`src/rtl/rx_event_pkg.sv`:
```
// Shared constants for the receive status word: bit offsets above the payload byte.
package rx_event_pkg;

  localparam int unsigned RX_BIT_PRESENT  = 0;
  localparam int unsigned RX_BIT_COMPLETE = 1;
  localparam int unsigned RX_BIT_VALID    = 2;
  localparam int unsigned RX_BIT_ABORT    = 3;
  localparam int unsigned RX_BIT_OVF      = 4;
  localparam int unsigned RX_FLAG_W       = 5;
  localparam int unsigned RX_RSVD_W       = 3;

  function automatic int unsigned rx_word_w(input int unsigned data_w);
    return data_w + RX_FLAG_W + RX_RSVD_W;
  endfunction

endpackage

```
`src/rtl/rx_event_fifo_if.sv`:
```
// Host-side status handshake: head word with strobe/accept plus occupancy.
interface rx_event_fifo_if
  import rx_event_pkg::*;
#(
  parameter int unsigned DATA_W = 8,
  parameter int unsigned DEPTH  = 8
);
  localparam int unsigned WORD_W  = rx_word_w(DATA_W);
  localparam int unsigned LEVEL_W = $clog2(DEPTH + 1);

  logic [WORD_W-1:0]  rx_data;
  logic               rx_strobe;
  logic               rx_accept;
  logic [LEVEL_W-1:0] fifo_level;

  modport master (output rx_data, output rx_strobe, output fifo_level, input rx_accept);
  modport slave  (input rx_data, input rx_strobe, input fifo_level, output rx_accept);

endinterface

```
`src/rtl/rx_event_fifo_sync_fifo.sv`:
```
// Register-array FIFO with a registered head word; full/empty come from the level count.
module sync_fifo #(
  parameter int unsigned WIDTH = 16,
  parameter int unsigned DEPTH = 8
) (
  input  logic                         clk,
  input  logic                         reset,
  input  logic                         push,
  input  logic [WIDTH-1:0]             push_data,
  input  logic                         pop,
  output logic                         push_ok_c,
  output logic [WIDTH-1:0]             rd_data,
  output logic                         valid,
  output logic [$clog2(DEPTH+1)-1:0]   level
);
  localparam int unsigned PTR_W   = $clog2(DEPTH);
  localparam int unsigned LEVEL_W = $clog2(DEPTH + 1);

  logic [WIDTH-1:0]   mem [DEPTH];
  logic [PTR_W-1:0]   wr_ptr;
  logic [PTR_W-1:0]   rd_ptr;
  logic [PTR_W-1:0]   rd_ptr_next;
  logic [LEVEL_W-1:0] level_next;
  logic               full;
  logic               empty;
  logic               pop_ok;
  logic               fwd;

  always_comb begin
    full        = (level == LEVEL_W'(DEPTH));
    empty       = (level == '0);
    pop_ok      = pop && !empty;
    push_ok_c   = push && (!full || pop_ok);
    level_next  = level + LEVEL_W'(push_ok_c) - LEVEL_W'(pop_ok);
    rd_ptr_next = rd_ptr + PTR_W'(pop_ok);
    // The new head is the word being written when nothing else remains after the pop.
    fwd         = push_ok_c && (level == LEVEL_W'(pop_ok));
  end

  always_ff @(posedge clk) begin
    if (push_ok_c) mem[wr_ptr] <= push_data;
  end

  always_ff @(posedge clk) begin
    if (reset) begin
      wr_ptr  <= '0;
      rd_ptr  <= '0;
      level   <= '0;
      valid   <= 1'b0;
      rd_data <= '0;
    end else begin
      wr_ptr <= wr_ptr + PTR_W'(push_ok_c);
      rd_ptr <= rd_ptr_next;
      level  <= level_next;
      valid  <= (level_next != '0);
      // Head holds its last value once the FIFO drains.
      if (level_next != '0) rd_data <= fwd ? push_data : mem[rd_ptr_next];
    end
  end

endmodule

```
`src/rtl/rx_event_fifo.sv`:
```
// Synchronises deframer event levels, edge-detects them, packs status words and queues them for the host.
module rx_event_fifo
  import rx_event_pkg::*;
#(
  parameter int unsigned DATA_W      = 8,
  parameter int unsigned DEPTH       = 8,
  parameter int unsigned SYNC_STAGES = 2
) (
  input  logic              clk,
  input  logic              reset,
  input  logic              byte_ready,
  input  logic              frame_complete,
  input  logic              frame_valid,
  input  logic              abort,
  input  logic [DATA_W-1:0] dout,
  rx_event_fifo_if.master   host
);
  localparam int unsigned WORD_W = rx_word_w(DATA_W);
  localparam int unsigned B      = DATA_W;

  logic [3:0]        async_in;
  logic [3:0]        sync_q [SYNC_STAGES];
  logic [3:0]        sync_last;
  logic [2:0]        hist;
  logic [2:0]        evt;
  logic              push;
  logic              push_ok;
  logic              overflow_pending;
  logic [WORD_W-1:0] word;

  // Bit order: 0 byte_ready, 1 frame_complete, 2 abort, 3 frame_valid.
  assign async_in  = {frame_valid, abort, frame_complete, byte_ready};
  assign sync_last = sync_q[SYNC_STAGES-1];

  always_ff @(posedge clk) begin
    if (reset) begin
      for (int unsigned i = 0; i < SYNC_STAGES; i++) sync_q[i] <= '0;
      hist <= '0;
    end else begin
      sync_q[0] <= async_in;
      for (int unsigned i = 1; i < SYNC_STAGES; i++) sync_q[i] <= sync_q[i-1];
      hist <= sync_last[2:0];
    end
  end

  always_comb begin
    evt  = sync_last[2:0] & ~hist;
    push = |evt;
    word = '0;
    if (evt[0]) word[DATA_W-1:0] = dout;
    word[B + RX_BIT_PRESENT]  = evt[0];
    word[B + RX_BIT_COMPLETE] = evt[1];
    word[B + RX_BIT_VALID]    = evt[1] & sync_last[3];
    word[B + RX_BIT_ABORT]    = evt[2];
    word[B + RX_BIT_OVF]      = overflow_pending;
  end

  // Remembers dropped words so the next accepted word can flag the gap.
  always_ff @(posedge clk) begin
    if (reset)                overflow_pending <= 1'b0;
    else if (push && !push_ok) overflow_pending <= 1'b1;
    else if (push_ok)          overflow_pending <= 1'b0;
  end

  sync_fifo #(
    .WIDTH (WORD_W),
    .DEPTH (DEPTH)
  ) u_fifo (
    .clk       (clk),
    .reset     (reset),
    .push      (push),
    .push_data (word),
    .pop       (host.rx_accept),
    .push_ok_c (push_ok),
    .rd_data   (host.rx_data),
    .valid     (host.rx_strobe),
    .level     (host.fifo_level)
  );

endmodule
```
`src/flat_wrapper.sv`:
```
// flat-port wrapper written by rule: the top's interface ports become plain ports
module rx_event_fifo_flat import rx_event_pkg::*;
#(
  parameter int unsigned DATA_W      = 8,
  parameter int unsigned DEPTH       = 8,
  parameter int unsigned SYNC_STAGES = 2
)
  (clk, reset, byte_ready, frame_complete, frame_valid, abort, dout, host_rx_data, host_rx_strobe, host_fifo_level, host_rx_accept);
  rx_event_fifo_if #(.DATA_W(DATA_W), .DEPTH(DEPTH)) host_i ();
  input  logic clk;
  input  logic reset;
  input  logic byte_ready;
  input  logic frame_complete;
  input  logic frame_valid;
  input  logic abort;
  input  logic [DATA_W-1:0] dout;
  output wire logic [$bits(host_i.rx_data)-1:0] host_rx_data;
  output wire logic [$bits(host_i.rx_strobe)-1:0] host_rx_strobe;
  output wire logic [$bits(host_i.fifo_level)-1:0] host_fifo_level;
  input wire logic [$bits(host_i.rx_accept)-1:0] host_rx_accept;
  assign host_rx_data = host_i.rx_data;
  assign host_rx_strobe = host_i.rx_strobe;
  assign host_fifo_level = host_i.fifo_level;
  assign host_i.rx_accept = host_rx_accept;
  rx_event_fifo #(.DATA_W(DATA_W), .DEPTH(DEPTH), .SYNC_STAGES(SYNC_STAGES)) u_core (.clk(clk), .reset(reset), .byte_ready(byte_ready), .frame_complete(frame_complete), .frame_valid(frame_valid), .abort(abort), .dout(dout), .host(host_i));
endmodule
```
`config.mk`:
```
export PLATFORM = asap7
export DESIGN_NAME = rx_event_fifo_flat
export DESIGN_NICKNAME = d
export VERILOG_FILES = /design/src/rtl/rx_event_pkg.sv /design/src/rtl/rx_event_fifo_if.sv /design/src/rtl/rx_event_fifo_sync_fifo.sv /design/src/rtl/rx_event_fifo.sv /design/src/flat_wrapper.sv
export SDC_FILE = /design/constraint.sdc
export NUM_CORES = 1
export LEC_CHECK = 0
export BUFFER_PORTS_ARGS = -buffer_cell BUFx2_ASAP7_75t_R
export CORE_MARGIN = 1
export CORE_UTILIZATION = 50
export CORNER = TC
export DETAILED_ROUTE_END_ITERATION = 8
export HOLD_SLACK_MARGIN = 10.0
export PLACE_DENSITY = 0.7
export REMOVE_ABC_BUFFERS = 1
export SLEW_MARGIN = 10
export SYNTH_ARGS = -nofsm -noshare
export SYNTH_HDL_FRONTEND = slang
export SYNTH_SLANG_ARGS = --single-unit
```
`constraint.sdc`:
```
# times in ps, capacitances in fF
create_clock -name clk -period 410 [get_ports clk]
set_clock_uncertainty 5 [all_clocks]
set_input_delay 20.5 -clock clk [delete_from_list [all_inputs] [get_ports clk]]
set_output_delay 20.5 -clock clk [all_outputs]
set_load 0.5 [all_outputs]
```
`asap7_excerpts/config.mk`:
```
# Some lines of asap7/config.mk
# A value set with ?= is a default, which the design's own settings replace.
export DONT_USE_CELLS          = *x1p*_ASAP7* *xp*_ASAP7*
export DONT_USE_CELLS          += SDF* ICG*
export PLACE_DENSITY ?= 0.60
export MIN_ROUTING_LAYER       ?= M2
export MIN_CLK_ROUTING_LAYER   ?= M4
export MAX_ROUTING_LAYER       ?= M7
```
`asap7_excerpts/tech.lef`:
```
# Some lines of asap7/lef/asap7_tech_1x_201209.lef
LAYER M2
  TYPE ROUTING ;
  DIRECTION HORIZONTAL ;
  WIDTH 0.018 ;
  PITCH 0.045 0.036 ;
END M2
LAYER M3
  TYPE ROUTING ;
  DIRECTION VERTICAL ;
  PITCH 0.036 ;
  WIDTH 0.018 ;
END M3
LAYER M4
  TYPE ROUTING ;
  DIRECTION HORIZONTAL ;
  PITCH 0.048 ;
  WIDTH 0.024 ;
END M4
LAYER M5
  TYPE ROUTING ;
  DIRECTION VERTICAL ;
  PITCH 0.048 ;
  WIDTH 0.024 ;
END M5
LAYER M6
  TYPE ROUTING ;
  DIRECTION HORIZONTAL ;
  PITCH 0.064 ;
  WIDTH 0.032 ;
END M6
LAYER M7
  TYPE ROUTING ;
  DIRECTION VERTICAL ;
  PITCH 0.064 ;
  WIDTH 0.032 ;
  TYPE ROUTING ;
  DIRECTION VERTICAL ;
END M7
# Some lines of asap7/lef/asap7sc7p5t_28_R_1x_220121a.lef
SITE asap7sc7p5t
  CLASS CORE ;
  SIZE 0.054 BY 0.270 ;
END asap7sc7p5t
```
`asap7_excerpts/setRC.tcl`:
```
# Some lines of asap7/setRC.tcl
# kohm/um and fF/um, for estimates until the routed wires are extracted.
set_layer_rc -layer M2 -resistance 4.62311E-02 -capacitance 1.84542E-01
set_layer_rc -layer M3 -resistance 3.63251E-02 -capacitance 1.53955E-01
set_layer_rc -layer M4 -resistance 2.03083E-02 -capacitance 1.89434E-01
set_layer_rc -layer M5 -resistance 1.93005E-02 -capacitance 1.71593E-01
set_layer_rc -layer M6 -resistance 1.18619E-02 -capacitance 1.76146E-01
set_layer_rc -layer M7 -resistance 1.25311E-02 -capacitance 1.47030E-01
set_wire_rc -signal -resistance 3.23151E-02 -capacitance 1.73323E-01
set_wire_rc -clock -resistance 5.13971E-02 -capacitance 1.44549E-01
```
`asap7_excerpts/cells.lib`:
```
/* Parts of the Liberty data used for synthesis and timing (excerpt, values as in the source). It
   holds, for a selection of cell families, the type with the most instances after synthesis (run
   1). Some cells of the worst setup path after synthesis (run 1) are included. Delay tables are
   given for some arcs of that path, cut to the rows and columns near its slews and loads. Of an
   arc's conditions, only those that set its delay on the path are kept. Further tables are
   examples, with their first few index points only. All files have the units and conditions of the
   first. Other cells, attributes and tables are omitted. */
/* asap7/lib/NLDM/asap7sc7p5t_AO_RVT_TT_nldm_211120.lib.gz */
library (asap7sc7p5t_AO_RVT_TT_nldm_211120) {
  delay_model : table_lookup;
  capacitive_load_unit (1,ff);
  leakage_power_unit : "1pW";
  time_unit : "1ps";
  voltage_unit : "1V";
  nom_temperature : 25;
  nom_voltage : 0.7;
  operating_conditions (PVT_0P7V_25C) {
    process : 1;
    temperature : 25;
    voltage : 0.7;
  }
  lu_table_template (delay_template_7x7_x1) {
    variable_1 : input_net_transition;
    variable_2 : total_output_net_capacitance;
  }
  cell (AO21x1_ASAP7_75t_R) {
    area : 0.08748;
    leakage_power () {
      value : 121.333;
    }
    pin (Y) {
      direction : output;
      function : "(A1 * A2) + (B)";
      max_capacitance : 46.08;
      timing () {
        related_pin : "A2";
        timing_sense : positive_unate;
        timing_type : combinational;
        cell_fall (delay_template_7x7_x1) {
          index_1 ("5, 10, 20");
          index_2 ("1.44, 2.88");
          values ( \
            "21.9158, 27.1458", \
            "23.341, 28.467", \
            "26.3504, 31.5679" \
          );
        }
      }
    }
    pin (A1) {
      direction : input;
      capacitance : 0.556025;
      rise_capacitance : 0.556025;
      fall_capacitance : 0.547479;
    }
    pin (A2) {
      direction : input;
      capacitance : 0.57002;
      rise_capacitance : 0.57002;
      fall_capacitance : 0.56961;
    }
    pin (B) {
      direction : input;
      capacitance : 0.570737;
      rise_capacitance : 0.56451;
      fall_capacitance : 0.570737;
    }
  }
}
/* asap7/lib/NLDM/asap7sc7p5t_INVBUF_RVT_TT_nldm_220122.lib.gz */
library (asap7sc7p5t_INVBUF_RVT_TT_nldm_211120) {
  lu_table_template (delay_template_7x7_x1) {
    variable_1 : input_net_transition;
    variable_2 : total_output_net_capacitance;
  }
  cell (BUFx3_ASAP7_75t_R) {
    area : 0.08748;
    pin (Y) {
      direction : output;
      function : "A";
      max_capacitance : 92.16;
      timing () {
        related_pin : "A";
        timing_sense : positive_unate;
        timing_type : combinational;
        cell_fall (delay_template_7x7_x1) {
          index_1 ("20, 40, 80");
          index_2 ("2.88, 5.76");
          values ( \
            "24.2364, 27.9728", \
            "30.5576, 34.4179", \
            "39.3076, 43.3931" \
          );
        }
      }
    }
    pin (A) {
      direction : input;
      capacitance : 0.62959;
      rise_capacitance : 0.62959;
      fall_capacitance : 0.629566;
    }
  }
}
/* asap7/lib/NLDM/asap7sc7p5t_OA_RVT_TT_nldm_211120.lib.gz */
library (asap7sc7p5t_OA_RVT_TT_nldm_211120) {
  cell (OA21x2_ASAP7_75t_R) {
    area : 0.10206;
    leakage_power () {
      value : 177.822;
    }
    pin (Y) {
      direction : output;
      function : "(A1 * B) + (A2 * B)";
      max_capacitance : 92.16;
    }
    pin (A1) {
      direction : input;
      capacitance : 0.554684;
      rise_capacitance : 0.547145;
      fall_capacitance : 0.554684;
    }
    pin (A2) {
      direction : input;
      capacitance : 0.584891;
      rise_capacitance : 0.583924;
      fall_capacitance : 0.584891;
    }
    pin (B) {
      direction : input;
      capacitance : 0.572654;
      rise_capacitance : 0.572654;
      fall_capacitance : 0.565111;
    }
  }
}
/* asap7/lib/NLDM/asap7sc7p5t_SEQ_RVT_TT_nldm_220123.lib */
library (asap7sc7p5t_SEQ_RVT_TT_nldm_220123) {
  power_lut_template (passive_power_template_7x1) {
    variable_1 : input_transition_time;
  }
  cell (DFFHQNx1_ASAP7_75t_R) {
    area : 0.2916;
    leakage_power () {
      value : 229.737;
    }
    pin (QN) {
      direction : output;
      function : "IQN";
      max_capacitance : 46.08;
    }
    pin (CLK) {
      direction : input;
      capacitance : 0.474736;
      rise_capacitance : 0.474467;
      fall_capacitance : 0.474736;
      internal_power () {
        when : "(!D * !QN)";
        fall_power (passive_power_template_7x1) {
          index_1 ("5, 10, 20");
          values ( \
            "0.573837, 0.570405, 0.564506" \
          );
        }
      }
    }
    pin (D) {
      direction : input;
      capacitance : 0.558822;
      rise_capacitance : 0.558822;
      fall_capacitance : 0.555706;
    }
    ff (IQN,IQNN) {
      clocked_on : "CLK";
      next_state : "!D";
    }
  }
}
/* asap7/lib/NLDM/asap7sc7p5t_SIMPLE_RVT_TT_nldm_211120.lib.gz */
library (asap7sc7p5t_SIMPLE_RVT_TT_nldm_211120) {
  lu_table_template (delay_template_7x7_x1) {
    variable_1 : input_net_transition;
    variable_2 : total_output_net_capacitance;
  }
  cell (FAx1_ASAP7_75t_R) {
    area : 0.20412;
    pin (CON) {
      direction : output;
      function : "(!A * !B) + (!A * !CI) + (!B * !CI)";
      max_capacitance : 46.08;
      timing () {
        related_pin : "CI";
        timing_sense : negative_unate;
        timing_type : combinational;
        when : "(!A * B)";
        cell_rise (delay_template_7x7_x1) {
          index_1 ("10, 20");
          index_2 ("0.72, 1.44, 2.88");
          values ( \
            "20.0723, 25.8776, 37.3081", \
            "23.0903, 28.9828, 40.3977" \
          );
        }
      }
    }
    pin (SN) {
      direction : output;
      function : "(A * B * !CI) + (A * !B * CI) + (!A * B * CI) + (!A * !B * !CI)";
      max_capacitance : 46.08;
    }
    pin (A) {
      direction : input;
      capacitance : 1.82696;
      rise_capacitance : 1.82329;
      fall_capacitance : 1.82696;
    }
    pin (B) {
      direction : input;
      capacitance : 1.99671;
      rise_capacitance : 1.99586;
      fall_capacitance : 1.99671;
    }
    pin (CI) {
      direction : input;
      capacitance : 1.49446;
      rise_capacitance : 1.4923;
      fall_capacitance : 1.49446;
    }
  }
  cell (NAND2x1_ASAP7_75t_R) {
    area : 0.08748;
    leakage_power () {
      value : 91.2355;
    }
    pin (Y) {
      direction : output;
      function : "(!A) + (!B)";
      max_capacitance : 46.08;
    }
    pin (A) {
      direction : input;
      capacitance : 0.990183;
      rise_capacitance : 0.990183;
      fall_capacitance : 0.953971;
    }
    pin (B) {
      direction : input;
      capacitance : 0.990331;
      rise_capacitance : 0.988843;
      fall_capacitance : 0.990331;
    }
  }
  cell (NOR2x2_ASAP7_75t_R) {
    area : 0.1458;
    pin (Y) {
      direction : output;
      function : "(!A * !B)";
      max_capacitance : 92.16;
      timing () {
        related_pin : "B";
        timing_sense : negative_unate;
        timing_type : combinational;
        cell_fall (delay_template_7x7_x1) {
          index_1 ("5, 10, 20");
          index_2 ("1.44, 2.88, 5.76");
          values ( \
            "7.57852, 10.0167, 14.8267", \
            "9.17407, 11.6296, 16.5004", \
            "11.8038, 14.945, 20.0166" \
          );
        }
      }
    }
    pin (A) {
      direction : input;
      capacitance : 1.93079;
      rise_capacitance : 1.86264;
      fall_capacitance : 1.93079;
    }
    pin (B) {
      direction : input;
      capacitance : 2.05083;
      rise_capacitance : 2.05083;
      fall_capacitance : 2.04352;
    }
  }
  cell (OR3x1_ASAP7_75t_R) {
    area : 0.08748;
    pin (Y) {
      direction : output;
      function : "(A) + (B) + (C)";
      max_capacitance : 46.08;
      timing () {
        related_pin : "C";
        timing_sense : positive_unate;
        timing_type : combinational;
        cell_fall (delay_template_7x7_x1) {
          index_1 ("10, 20");
          index_2 ("0.72, 1.44");
          values ( \
            "29.074, 32.6708", \
            "31.1625, 34.7543" \
          );
        }
      }
    }
    pin (A) {
      direction : input;
      capacitance : 0.591509;
      rise_capacitance : 0.591509;
      fall_capacitance : 0.589412;
    }
    pin (B) {
      direction : input;
      capacitance : 0.553062;
      rise_capacitance : 0.541743;
      fall_capacitance : 0.553062;
    }
    pin (C) {
      direction : input;
      capacitance : 0.553348;
      rise_capacitance : 0.540973;
      fall_capacitance : 0.553348;
    }
  }
  cell (XNOR2x2_ASAP7_75t_R) {
    area : 0.16038;
    pin (Y) {
      direction : output;
      function : "(A * B) + (!A * !B)";
      max_capacitance : 92.16;
      timing () {
        related_pin : "B";
        timing_sense : positive_unate;
        timing_type : combinational;
        when : "A";
        cell_fall (delay_template_7x7_x1) {
          index_1 ("5, 10, 20, 40, 80");
          index_2 ("1.44, 2.88");
          values ( \
            "26.1563, 29.7694", \
            "27.3931, 31.0147", \
            "29.8218, 33.4497", \
            "34.4441, 38.0622", \
            "41.6294, 45.4494" \
          );
        }
      }
      timing () {
        related_pin : "B";
        timing_sense : negative_unate;
        timing_type : combinational;
        when : "!A";
        cell_fall (delay_template_7x7_x1) {
          index_1 ("5, 10, 20, 40, 80, 160");
          index_2 ("1.44, 2.88");
          values ( \
            "34.1295, 37.7838", \
            "35.6131, 39.2336", \
            "38.2382, 41.883", \
            "42.1618, 45.8018", \
            "47.7911, 51.4048", \
            "55.7011, 59.3283" \
          );
        }
      }
    }
    pin (A) {
      direction : input;
      capacitance : 0.972655;
      rise_capacitance : 0.968393;
      fall_capacitance : 0.972655;
    }
    pin (B) {
      direction : input;
      capacitance : 0.940348;
      rise_capacitance : 0.940348;
      fall_capacitance : 0.83577;
    }
  }
}
```
* Use of the excerpt's cells after synthesis (run 1)
** Instances and area
- DFFHQNx1 :: number 140, total area 40.824 um^2
- OA21x2 :: number 137, total area 13.982 um^2
- NAND2x1 :: number 91, total area 7.961 um^2
- AO21x1 :: number 65, total area 5.686 um^2
- OR3x1 :: number 53, total area 4.636 um^2
- BUFx3 :: number 11, total area 0.962 um^2
- XNOR2x2 :: number 3, total area 0.481 um^2
- FAx1 :: number 1, total area 0.204 um^2
- NOR2x2 :: number 1, total area 0.146 um^2
- other types (30) :: number 340, total area 32.513 um^2
- all cells :: number 842, total area 107.396 um^2

* Worst setup path after synthesis (run 1), arc by arc
OpenSTA, ideal clock, no wires.
** Launch
- Path kind :: reg2reg
- Launch clock arrival :: 0.0 ps
** Arc by arc
- DFFHQNx1 :: pins CLK -> QN, edge in and out rise -> rise, input slew 0.0 ps, fanout 7, load 4.57 fF, cell delay 65.8 ps, arrival at the output 65.8 ps
- AND4x1 :: pins C -> Y, edge in and out rise -> rise, input slew 51.0 ps, fanout 1, load 1.20 fF, cell delay 39.5 ps, arrival at the output 105.3 ps
- BUFx6f :: pins A -> Y, edge in and out rise -> rise, input slew 19.5 ps, fanout 9, load 8.02 fF, cell delay 23.6 ps, arrival at the output 128.9 ps
- NOR2x2 :: pins B -> Y, edge in and out rise -> fall, input slew 16.2 ps, fanout 3, load 3.01 fF, cell delay 13.9 ps, arrival at the output 142.8 ps
- BUFx3 :: pins A -> Y, edge in and out fall -> fall, input slew 22.5 ps, fanout 10, load 5.43 fF, cell delay 28.4 ps, arrival at the output 171.2 ps
- OR3x1 :: pins A -> Y, edge in and out fall -> fall, input slew 17.0 ps, fanout 3, load 1.71 fF, cell delay 33.5 ps, arrival at the output 204.7 ps
- AO21x1 :: pins A2 -> Y, edge in and out fall -> fall, input slew 18.8 ps, fanout 1, load 1.49 fF, cell delay 26.2 ps, arrival at the output 230.8 ps
- FAx1 :: pins CI -> CON, edge in and out fall -> rise, input slew 14.9 ps, fanout 1, load 0.94 fF, cell delay 23.3 ps, arrival at the output 254.2 ps
- XNOR2x2 :: pins B -> Y, edge in and out rise -> fall, input slew 40.1 ps, fanout 1, load 0.84 fF, cell delay 40.7 ps, arrival at the output 294.8 ps
- XNOR2x2 :: pins B -> Y, edge in and out fall -> fall, input slew 10.0 ps, fanout 3, load 1.59 fF, cell delay 27.8 ps, arrival at the output 322.6 ps
- OR3x1 :: pins C -> Y, edge in and out fall -> fall, input slew 12.7 ps, fanout 1, load 0.57 fF, cell delay 28.9 ps, arrival at the output 351.5 ps
- AO21x1 :: pins B -> Y, edge in and out fall -> fall, input slew 11.6 ps, fanout 2, load 1.66 fF, cell delay 26.3 ps, arrival at the output 377.8 ps
- AOI21x1 :: pins A1 -> Y, edge in and out fall -> rise, input slew 16.0 ps, fanout 2, load 1.83 fF, cell delay 17.0 ps, arrival at the output 394.9 ps
- BUFx6f :: pins A -> Y, edge in and out rise -> rise, input slew 24.6 ps, fanout 10, load 10.16 fF, cell delay 26.6 ps, arrival at the output 421.4 ps
- AOI21x1 :: pins B -> Y, edge in and out rise -> fall, input slew 19.4 ps, fanout 1, load 0.84 fF, cell delay 11.1 ps, arrival at the output 432.5 ps
- AOI221x1 :: pins B2 -> Y, edge in and out fall -> rise, input slew 16.3 ps, fanout 1, load 0.56 fF, cell delay 15.6 ps, arrival at the output 448.0 ps
** End of the path
- Arrival :: 448.0 ps
- Required time :: 384.2 ps
- Setup slack :: -63.9 ps

==> qor.yml, run 1 <==
setup_viol_count_final: 13
regToRegSetupSlack_ps: -25
dp_hpwl_um: 1650
finalNetCount: 918
rsz0062_at_grt: "yes"
grt_pass1_vias: 7248
wl_per_cell_um: 2.34
finalCriticalPeriod_ps: 435
required_ps: 476
worstRegToRegCells: 14
power.total_w: 0.00170
hold_class: "input pin to flop"
relSlewSlack_pct: 53.8
final_antenna_net_count: 0
ys_ff_latch: 140
start_util_pct: 51.5
ys_types: 39
die_h_um: 16.7
synth_warnings: 1
critPathKind: "flop to flop"
netlist_top_cells_area: "DFFHQNx1, OA21x2, NAND2x1"
vias_per_cell: 7.91
power_density_nw_per_um2: 14200
fp.dieArea_sq_um: 277
grt_pass1_wl_um: 3660
endpoint_kind: "flop"
drc_errors: 0
clock.fmax_ghz: 2.30
worstSetupStartpoint: "u_core.u_fifo.level[0]"
vias: 8067
hold_viol_final: 0
clk_path_buf_depth: 2
overflow: 0
maxCapViolations: 0
rows: 53
mostFrequentLayoutCells: "DFFHQNx1, OA21x2, NAND2x1"
syn-cell-area_sq_um: 107
r2r-end: "u_core.u_fifo.rd_data[5]"
fin_crit_sh_pct: 106
core_sq_um: 209
antenna_cells: 0
rr_startpoint: "u_core.u_fifo.level[0]"
critPathCapture: "u_core.u_fifo.rd_data[5]"
cts_max_level: 4
cts.sinks: 140
postSynthAreaPerCell_sq_um: 0.128
max_slew.worst_pin.slew_ps: 148
seq_area_frac_synth_pct: 38.0
final_common_cell: "DFFHQNx1"
syn-instance-count: 842
dr.pass1.iters: 4
hold_ws_ps: 14.4
critical_path_arrival_ps: 501
cts-buffers-inserted: 17
slew_viol_final: 0
portBuffers: 32
crit_fanout: 8
syn2layout_area_growth_pct: 11.6
total_leakage_power_nw: 117
synth.top_cell.area_share_pct: 38.0
final_layout_size_suffix_gt1_share_pct: 40.3
violations: "setup timing"
fin_ws_ps: -24.8
async_flop_share_pct: 0
fp.dieW_um: 16.7
clk_pin_slew_ps: 14
cp-start-kind: "flop"
cts_root_buf: "BUFx4"
vdd.ir_drop.worst_v: 0.00448
grt_max_degree: 37
tritoncts: "built"
outcome: "finished with violations"
drt-total-wl_um: 2390
clock_latency_ps: 85
gp_congestion: 0.595
first_iter_violations: 214
ys_dominant_reg_cell: "DFFHQNx1"
synth_top_area_cell: "DFFHQNx1"
io_pins: 36
grt_usage_pct: 10.2
==> power breakdown <==
| part | total [W] | switching [W] | leakage (nW) | internal [W] |
|---|---|---|---|---|
| registers | 0.000608 | 0.0000583 | 31.4 | 0.000550 |
| clock network | 0.000441 | 0.000155 | 8.55 | 0.000287 |
| logic | 0.000651 | 0.000316 | 77.5 | 0.000335 |
==> sequential cells by signal, indices dropped and copies added, names as in the netlist <==
signal	flops
u_core.u_fifo.mem	104
u_core.u_fifo.rd_data	13
u_core.sync_q	8
u_core.u_fifo.level	4
u_core.hist	3
u_core.u_fifo.rd_ptr	3
u_core.u_fifo.wr_ptr	3
u_core.overflow_pending	1
u_core.u_fifo.valid	1
==> timing repair <==
item                       4_1_cts  5_1_grt
hold buffers                    32        1
gates cloned                     1        0
pin swaps                        9        1
hold endpoints to repair        92        2
resized for setup                3        0
setup endpoints to repair       14       14
setup buffers                    3        3
==> Yosys cell counts (10+ instances only) <==
library cell,n
DFFHQNx1,140
OR2x2,13
AOI21x1,18
INVx1,46
BUFx3,11
OA21x2,137
NAND2x1,91
AO21x1,65
OA211x2,10
NOR2x1,37
AND2x2,24
AND3x1,42
OR3x1,53
BUFx2,62
AO32x1,16
==> metal layers <==
| layer | track usage, % | wire length [um] | share of wire (%) |
|---|---|---|---|
| M2 | 23.6 | 891 | 37 |
| M3 | 21.3 | 1210 | 51 |
| M4 | 2.68 | 250 | 10 |
| M5 | 1.97 | 36 | 1.5 |
| M6 | 0 | 0 | 0 |
| M7 | 0 | 0 | 0 |
==> worst max-delay path, cell delays in order, from the launching register on <==
cell and delay, ps:
DFFHQNx1 55, BUFx3 22, AND3x1 26, AND3x1 30
OR3x1 21, AO21x1 24, FAx1 20, XNOR2x2 34
XNOR2x2 37, OR3x1 29, AO21x1 26, AOI21x1 18
BUFx6f 25, BUFx6f 23, AOI221x1 19
==> metrics by stage <==
step | util (%) | area, sq um | std cells | setup TNS (ps) | worst slack (ps)
2_1_floorplan | - | 101 | 763 | -2621 | -194
3_3_place_gp | 53.3 | 111 | 950 | -161 | -16.0
3_5_place_dp | 53.3 | 111 | 950 | -298 | -28.5
4_1_cts | 57.4 | 120 | 1017 | -242 | -22.5
5_1_grt | 57.5 | 120 | 1020 | -410 | -38.8
6_report | 57.5 | 120 | 1020 | -220 | -24.8
==> final cells by class <==
type | count | area [sq um]
multi-input combinational | 572 | 57.8
clock buffer | 30 | 5.74
tie | 3 | 0.131
inverter | 48 | 2.13
sequential | 140 | 40.8
clock inverter | 1 | 0.0729
fill | 1060 | 88.7
tap | 106 | 3.09
timing repair buffer | 120 | 10.1
==> worst min path at each step <==
stage                         from                       end  slack, ps  depth (start not counted)
floorplan                    reset    u_core.u_fifo.level[0]         10                          1
global placement    frame_complete       u_core.sync_q[0][1]         38                          2
detailed placement      byte_ready       u_core.sync_q[0][0]         38                          2
CTS                          reset            u_core.hist[0]         11                          4
global route               dout[3]  u_core.u_fifo.rd_data[3]         12                          5
finish                     dout[0]   u_core.u_fifo.mem[1][0]         14                          4
==> kinds of logic after synthesis <==
family / Yosys count / synth area share, %
AOI/OAI and AO/OA: 290 / 29.9
and+or+nand+nor: 278 / 23.2
DFF: 140 / 38.0
buffers and inverters: 129 / 8.17
xor gates and xnor gates: 3 / 0.448
adders and majority gates: 1 / 0.190
other: 1 / 0.0407
Note: power is estimated with default switching activity, not from simulation.
==> run 2: changes to the inputs <==
--- a/config.mk
+++ b/config.mk
@@ -11,7 +11,7 @@
 export CORNER = TC
 export DETAILED_ROUTE_END_ITERATION = 8
 export HOLD_SLACK_MARGIN = 10.0
-export PLACE_DENSITY = 0.7
+export PLACE_DENSITY = 0.67
 export REMOVE_ABC_BUFFERS = 1
 export SLEW_MARGIN = 10
 export SYNTH_ARGS = -nofsm -noshare
==> constraint.sdc (replaced) <==
# times in ps, capacitances in fF
create_clock -name clk -period 480 [get_ports clk]
set_clock_uncertainty 5 [all_clocks]
set_input_delay 24 -clock clk [delete_from_list [all_inputs] [get_ports clk]]
set_output_delay 24 -clock clk [all_outputs]
set_load 0.5 [all_outputs]
==> qor.yml, run 2 (same netlist as run 1, synthesis figures left out) <==
outcome: "completed"
clock.fmax_ghz: 2.17
grt_usage_pct: 10.5
dp_hpwl_um: 1640
wl_per_cell_um: 2.43
fp.dieW_um: 16.7
fin_ws_ps: 19.6
crit_fanout: 20
final_layout_size_suffix_gt1_share_pct: 38.1
rows: 53
hold_ws_ps: 13.1
hold_viol_final: 0
placedCellCount: 924
fin_crit_sh_pct: 95.9
gp_congestion: 0.591
slew_viol_final: 0
clk_pin_slew_ps: 16
vdd.ir_drop.worst_v: 0.00348
clk_path_buf_depth: 2
rsz0062_at_grt: "no"
finish.utilization_pct: 56.3
syn2layout_area_growth_pct: 9.42
grt_pass1_vias: 7247
drc_errors: 0
reg_top3: "u_core.u_fifo.mem x104, u_core.u_fifo.rd_data x13, u_core.sync_q x8"
dpl_worst_slack_ps: 23.6
total_leakage_power_nw: 112
required_ps: 540
worstRegToRegCells: 13
finalNetCount: 887
endpoint_kind: "flop"
final_antenna_net_count: 0
core_sq_um: 209
io_pins: 36
critPathCapture: "u_core.u_fifo.rd_data[10]"
cts.sinks: 140
die_h_um: 16.7
r2r-end: "u_core.u_fifo.rd_data[10]"
overflow: 0
setup_viol_count_final: 0
tritoncts: "built"
start_util_pct: 51.5
regMostFlops: "u_core.u_fifo.mem"
grt_max_degree: 37
portBuffers: 32
fp.dieArea_sq_um: 277
largest_reg_flops: 104
grt_pass1_wl_um: 3750
cts_root_buf: "BUFx4"
worstSetupStartpoint: "u_core.u_fifo.level[3]"
rr_startpoint: "u_core.u_fifo.level[3]"
finalCriticalPeriod_ps: 460
first_iter_violations: 225
vias: 7970
seq_area_sq_um: 40.8
max_slew.worst_pin.slew_ps: 155
dr.pass1.iters: 4
maxCapViolations: 0
critPathKind: "flop to flop"
critical_path_arrival_ps: 520
hold_class: "input pin to flop"
antenna_cells: 0
mostFrequentLayoutCells: "DFFHQNx1, OA21x2, NAND2x1"
finalNonFillerCells: 989
regToRegSetupSlack_ps: 20
clock_latency_ps: 86
nFillCells: 1038
cts-buffers-inserted: 17
final_common_cell: "DFFHQNx1"
drt-total-wl_um: 2410
cp-start-kind: "flop"
vias_per_cell: 8.06
relSlewSlack_pct: 51.5
multiInputGateArea_sq_um: 57.8
post_cts_resize_count: 0
cts_max_level: 4
power_density_nw_per_um2: 12300
[run 2: cell count changes in the layout (fill, tap and decap cells not counted), sizes merged]
cell     delta
BUF        -37
INV         +5
CKINVDC     +1
[run 2: area by class of cell]
type                       count  area share (%)
clock inverter                 7           0.744
clock buffer                  24            4.89
tap                          106            2.63
inverter                      48            1.81
multi-input combinational    572            49.1
timing repair buffer          89            5.93
tie                            3           0.112
sequential                   140            34.7
[run 2: stage by stage]
| stage | power, W | cell area [sq um] | TNS [ps] |
|---|---|---|---|
| 4_1_cts | 0.00144 | 117 | 0 |
| 2_1_floorplan | 0.000938 | 101 | -1603 |
| 3_3_place_gp | 0.00102 | 108 | 0 |
| 3_5_place_dp | 0.00103 | 108 | 0 |
| 5_1_grt | 0.00148 | 118 | 0 |
| 6_report | 0.00145 | 118 | 0 |
[run 2: critical path, cell delays in order (launching register included)]
cell and delay (ps):
DFFHQNx1 66, AND4x1 47, NOR2x2 19, OR3x1 36, AO21x1 28, FAx1 25, XNOR2x2 41, XNOR2x2 29
OR3x1 31, AO21x1 27, AOI21x1 15, BUFx6f 30, AOI21x1 16, AOI221x1 18
[run 2: what timing repair did]
item	4_1_cts	5_1_grt
hold buffers	32	0
setup buffers	0	2
endpoints found under the hold margin	92	0
endpoints found under the setup margin	0	2
[run 2: worst min path at each step]
stage           startpoint                      end  slack, ps  depth (start not counted)
3_5_place_dp   frame_valid      u_core.sync_q[0][3]         42                          2
6_report             reset  u_core.u_fifo.rd_ptr[1]         13                          6
3_3_place_gp   frame_valid      u_core.sync_q[0][3]         42                          2
4_1_cts              reset  u_core.u_fifo.rd_ptr[2]         10                          6
2_1_floorplan        reset   u_core.u_fifo.level[0]         14                          1
5_1_grt              reset  u_core.u_fifo.rd_ptr[2]         11                          6
[run 2: power by group]
group	internal, W	total [W]	switching (W)
Sequential	0.000469	0.000519	0.0000504
Combinational	0.000255	0.000512	0.000258
Clock	0.000263	0.000413	0.000150
[run 2: routing by layer]
layer / GRT usage, % / routed length (um)
M2: 25.1 / 944
M3: 21.2 / 1190
M4: 2.80 / 234
M5: 1.89 / 37
M6: 0 / 0
M7: 0 / 0
==> run 3: changes to the inputs <==
--- a/config.mk
+++ b/config.mk
@@ -16,4 +16,6 @@
 export SLEW_MARGIN = 10
 export SYNTH_ARGS = -nofsm -noshare
 export SYNTH_HDL_FRONTEND = slang
+export SYNTH_HIERARCHICAL = 1
+export SYNTH_MINIMUM_KEEP_SIZE = 0
 export SYNTH_SLANG_ARGS = --single-unit
==> qor.yml, run 3 <==
finalNonFillerCells: 1140
clk_path_buf_depth: 2
regMostFlops: "u_core/u_fifo/mem"
ys_ff_latch: 167
multiInputGateArea_sq_um: 68.4
ys_dominant_reg_cell: "DFFHQNx1"
hold_class: "input pin to flop"
fin_ws_ps: 15.3
fp.dieW_um: 18.0
worstRegToRegCells: 15
vdd.ir_drop.worst_v: 0.00671
cts_root_buf: "BUFx4"
mostFrequentLayoutCells: "AO21x1, DFFHQNx1, NOR2x1"
tritoncts: "built"
clock.fmax_ghz: 2.15
seq_area_sq_um: 48.7
p_int_w: 0.00112
hold_end: "u_core/u_fifo/mem[0][0]"
syn-cell-area_sq_um: 128
cts-buffers-inserted: 17
overflow: 0
core_sq_um: 249
antenna_cells: 0
slew_viol_final: 0
dpl_worst_slack_ps: 11.6
clk_pin_slew_ps: 17
portBuffers: 35
placedCellCount: 1080
syn2layout_area_growth_pct: 6.27
rows: 58
synth_warnings: 34
p_switching_w: 0.000534
syn-instance-count: 1006
async_flop_share_pct: 0
critPathKind: "flop to flop"
grt_pass1_vias: 8089
power.total_w: 0.00165
power_density_nw_per_um2: 12100
vias_per_cell: 8.31
gp_congestion: 0.567
power_frac_seq_pct: 36.9
relSlewSlack_pct: 37.3
required_ps: 540
io_pins: 36
combPwrFrac_pct: 37.5
final_common_cell: "AO21x1"
drc_errors: 0
p_sw_share_pct: 32.3
dr.pass1.iters: 4
hold_viol_final: 0
nFillCells: 1299
die_h_um: 18.0
whs_path_depth: 4
vias: 9471
post-route-cell-area_sq_um: 136
finalNetCount: 1027
final_layout_size_suffix_gt1_share_pct: 28.3
m3WireLength_um: 1440
critical_path_arrival_ps: 525
setup_viol_count_final: 0
max_slew.worst_pin.slew_ps: 201
total_leakage_power_nw: 122
outcome: "completed"
clock_latency_ps: 87
dp_hpwl_um: 1720
m2_length_um: 1210
synth_top_area_cell: "DFFHQNx1"
rr_startpoint: "u_core/sync_q[0][5]"
maxCapViolations: 0
rsz0062_at_grt: "no"
synth.top_cell.area_share_pct: 38.0
dpl_cell_area_sq_um: 128
fp.dieArea_sq_um: 324
regToRegSetupSlack_ps: 15
finalCriticalPeriod_ps: 465
grt_max_degree: 46
cts.sinks: 167
clkPwrFrac_pct: 25.6
seq_area_frac_synth_pct: 38.0
grt_pass1_wl_um: 4490
fin_crit_sh_pct: 96.8
r2r-end: "u_core/u_fifo/rd_data[14]"
cp-start-kind: "flop"
crit_fanout: 8
largest_reg_flops: 128
final_antenna_net_count: 0
holdCritStartpoint: "dout[0]"
start_util_pct: 51.3
netlist_top_cells_area: "DFFHQNx1, AO21x1, NOR2x1"
reg_top3: "u_core/u_fifo/mem x128, u_core/u_fifo/rd_data x16, u_core/sync_q x8"
wl_per_cell_um: 2.64
ys_top_cells_by_count: "AO21x1, DFFHQNx1, NOR2x1"
endpoint_kind: "flop"
postSynthAreaPerCell_sq_um: 0.127
dr_wl_m4_um: 304
grt_usage_pct: 11.0
ys_types: 36
drt-total-wl_um: 3010
cts_max_level: 4
first_iter_violations: 233
==> run 3: what timing repair did <==
item                                    in CTS  in global routing
endpoints found under the hold margin       85                  0
hold buffers                                25                  0
setup buffers                                0                  3
endpoints found under the setup margin       0                 16
gates resized for setup                      0                  3
==> run 3: per-layer routing <==
metal	vias up	track usage [%]	share of wire (%)
M2	5164	27.7	40
M4	64	2.05	10
M6	0	0	0.033
M1	3577	-	-
M3	664	21.8	48
M7	-	0	0
M5	2	2.14	1.8
==> run 3: per-stage QoR <==
step                TNS (ps)  utilization [%]  hold WS (ps)
global route               0             54.6          10.6
global placement           0             51.1          41.9
finish                     0             54.6          12.5
detailed placement         0             51.1          41.8
CTS                        0             54.4          11.6
floorplan               -727                -          13.7
==> run 3: power by group through the flow <==
stage / clock, W / combinational (W) / sequential [W]
after floorplan: 0 / 0.000478 / 0.000627
after global placement: 0 / 0.000599 / 0.000623
after CTS: 0.000425 / 0.000606 / 0.000609
final: 0.000423 / 0.000618 / 0.000609
after detailed placement: 0 / 0.000601 / 0.000623
after global routing: 0.000436 / 0.000642 / 0.000613
==> run 3: worst max path at each step <==
stage                                            to  slack, ps               startpoint
after floorplan           u_core/u_fifo/rd_data[10]        -50  u_core/u_fifo/rd_ptr[0]
after global placement     u_core/u_fifo/rd_data[4]         16      u_core/sync_q[0][5]
after detailed placement   u_core/u_fifo/rd_data[5]         12      u_core/sync_q[0][5]
after CTS                  u_core/u_fifo/rd_data[8]          8      u_core/sync_q[0][5]
after global routing      u_core/u_fifo/rd_data[14]          2      u_core/sync_q[0][5]
final                     u_core/u_fifo/rd_data[14]         15      u_core/sync_q[0][5]
==> run 3: layout make-up <==
type,instances,share of cell area [%]
sequential,167,35.8
tie,3,0.0964
timing repair buffer,90,5.16
tap,116,2.49
inverter,48,1.59
multi-input combinational,684,50.2
clock buffer,27,4.31
clock inverter,5,0.332
==> run 3: worst max-delay path, stage by stage, from the launching register on <==
cell      delay (ps)
DFFHQNx1          54
INVx1             20
AO22x2            27
OR2x2             25
INVx2             13
AO21x1            28
AOI21x1           21
INVx1             16
FAx1              25
XNOR2x2           41
XNOR2x2           32
NOR2x1            10
OA211x2           45
OR2x6             32
OR3x1             34
AOI21x1           12
==> run 3: cell families after synthesis <==
kind of cell | Yosys count | synth area share (%)
other | 1 | 0.0342
adder cells (fa/ha/maj) | 1 | 0.159
buffers and inverters | 154 | 8.62
AND/OR/NAND/NOR | 323 | 22.6
XOR/XNOR | 3 | 0.376
flip-flops | 167 | 38.0
AO/OA/AOI/OAI | 357 | 30.2
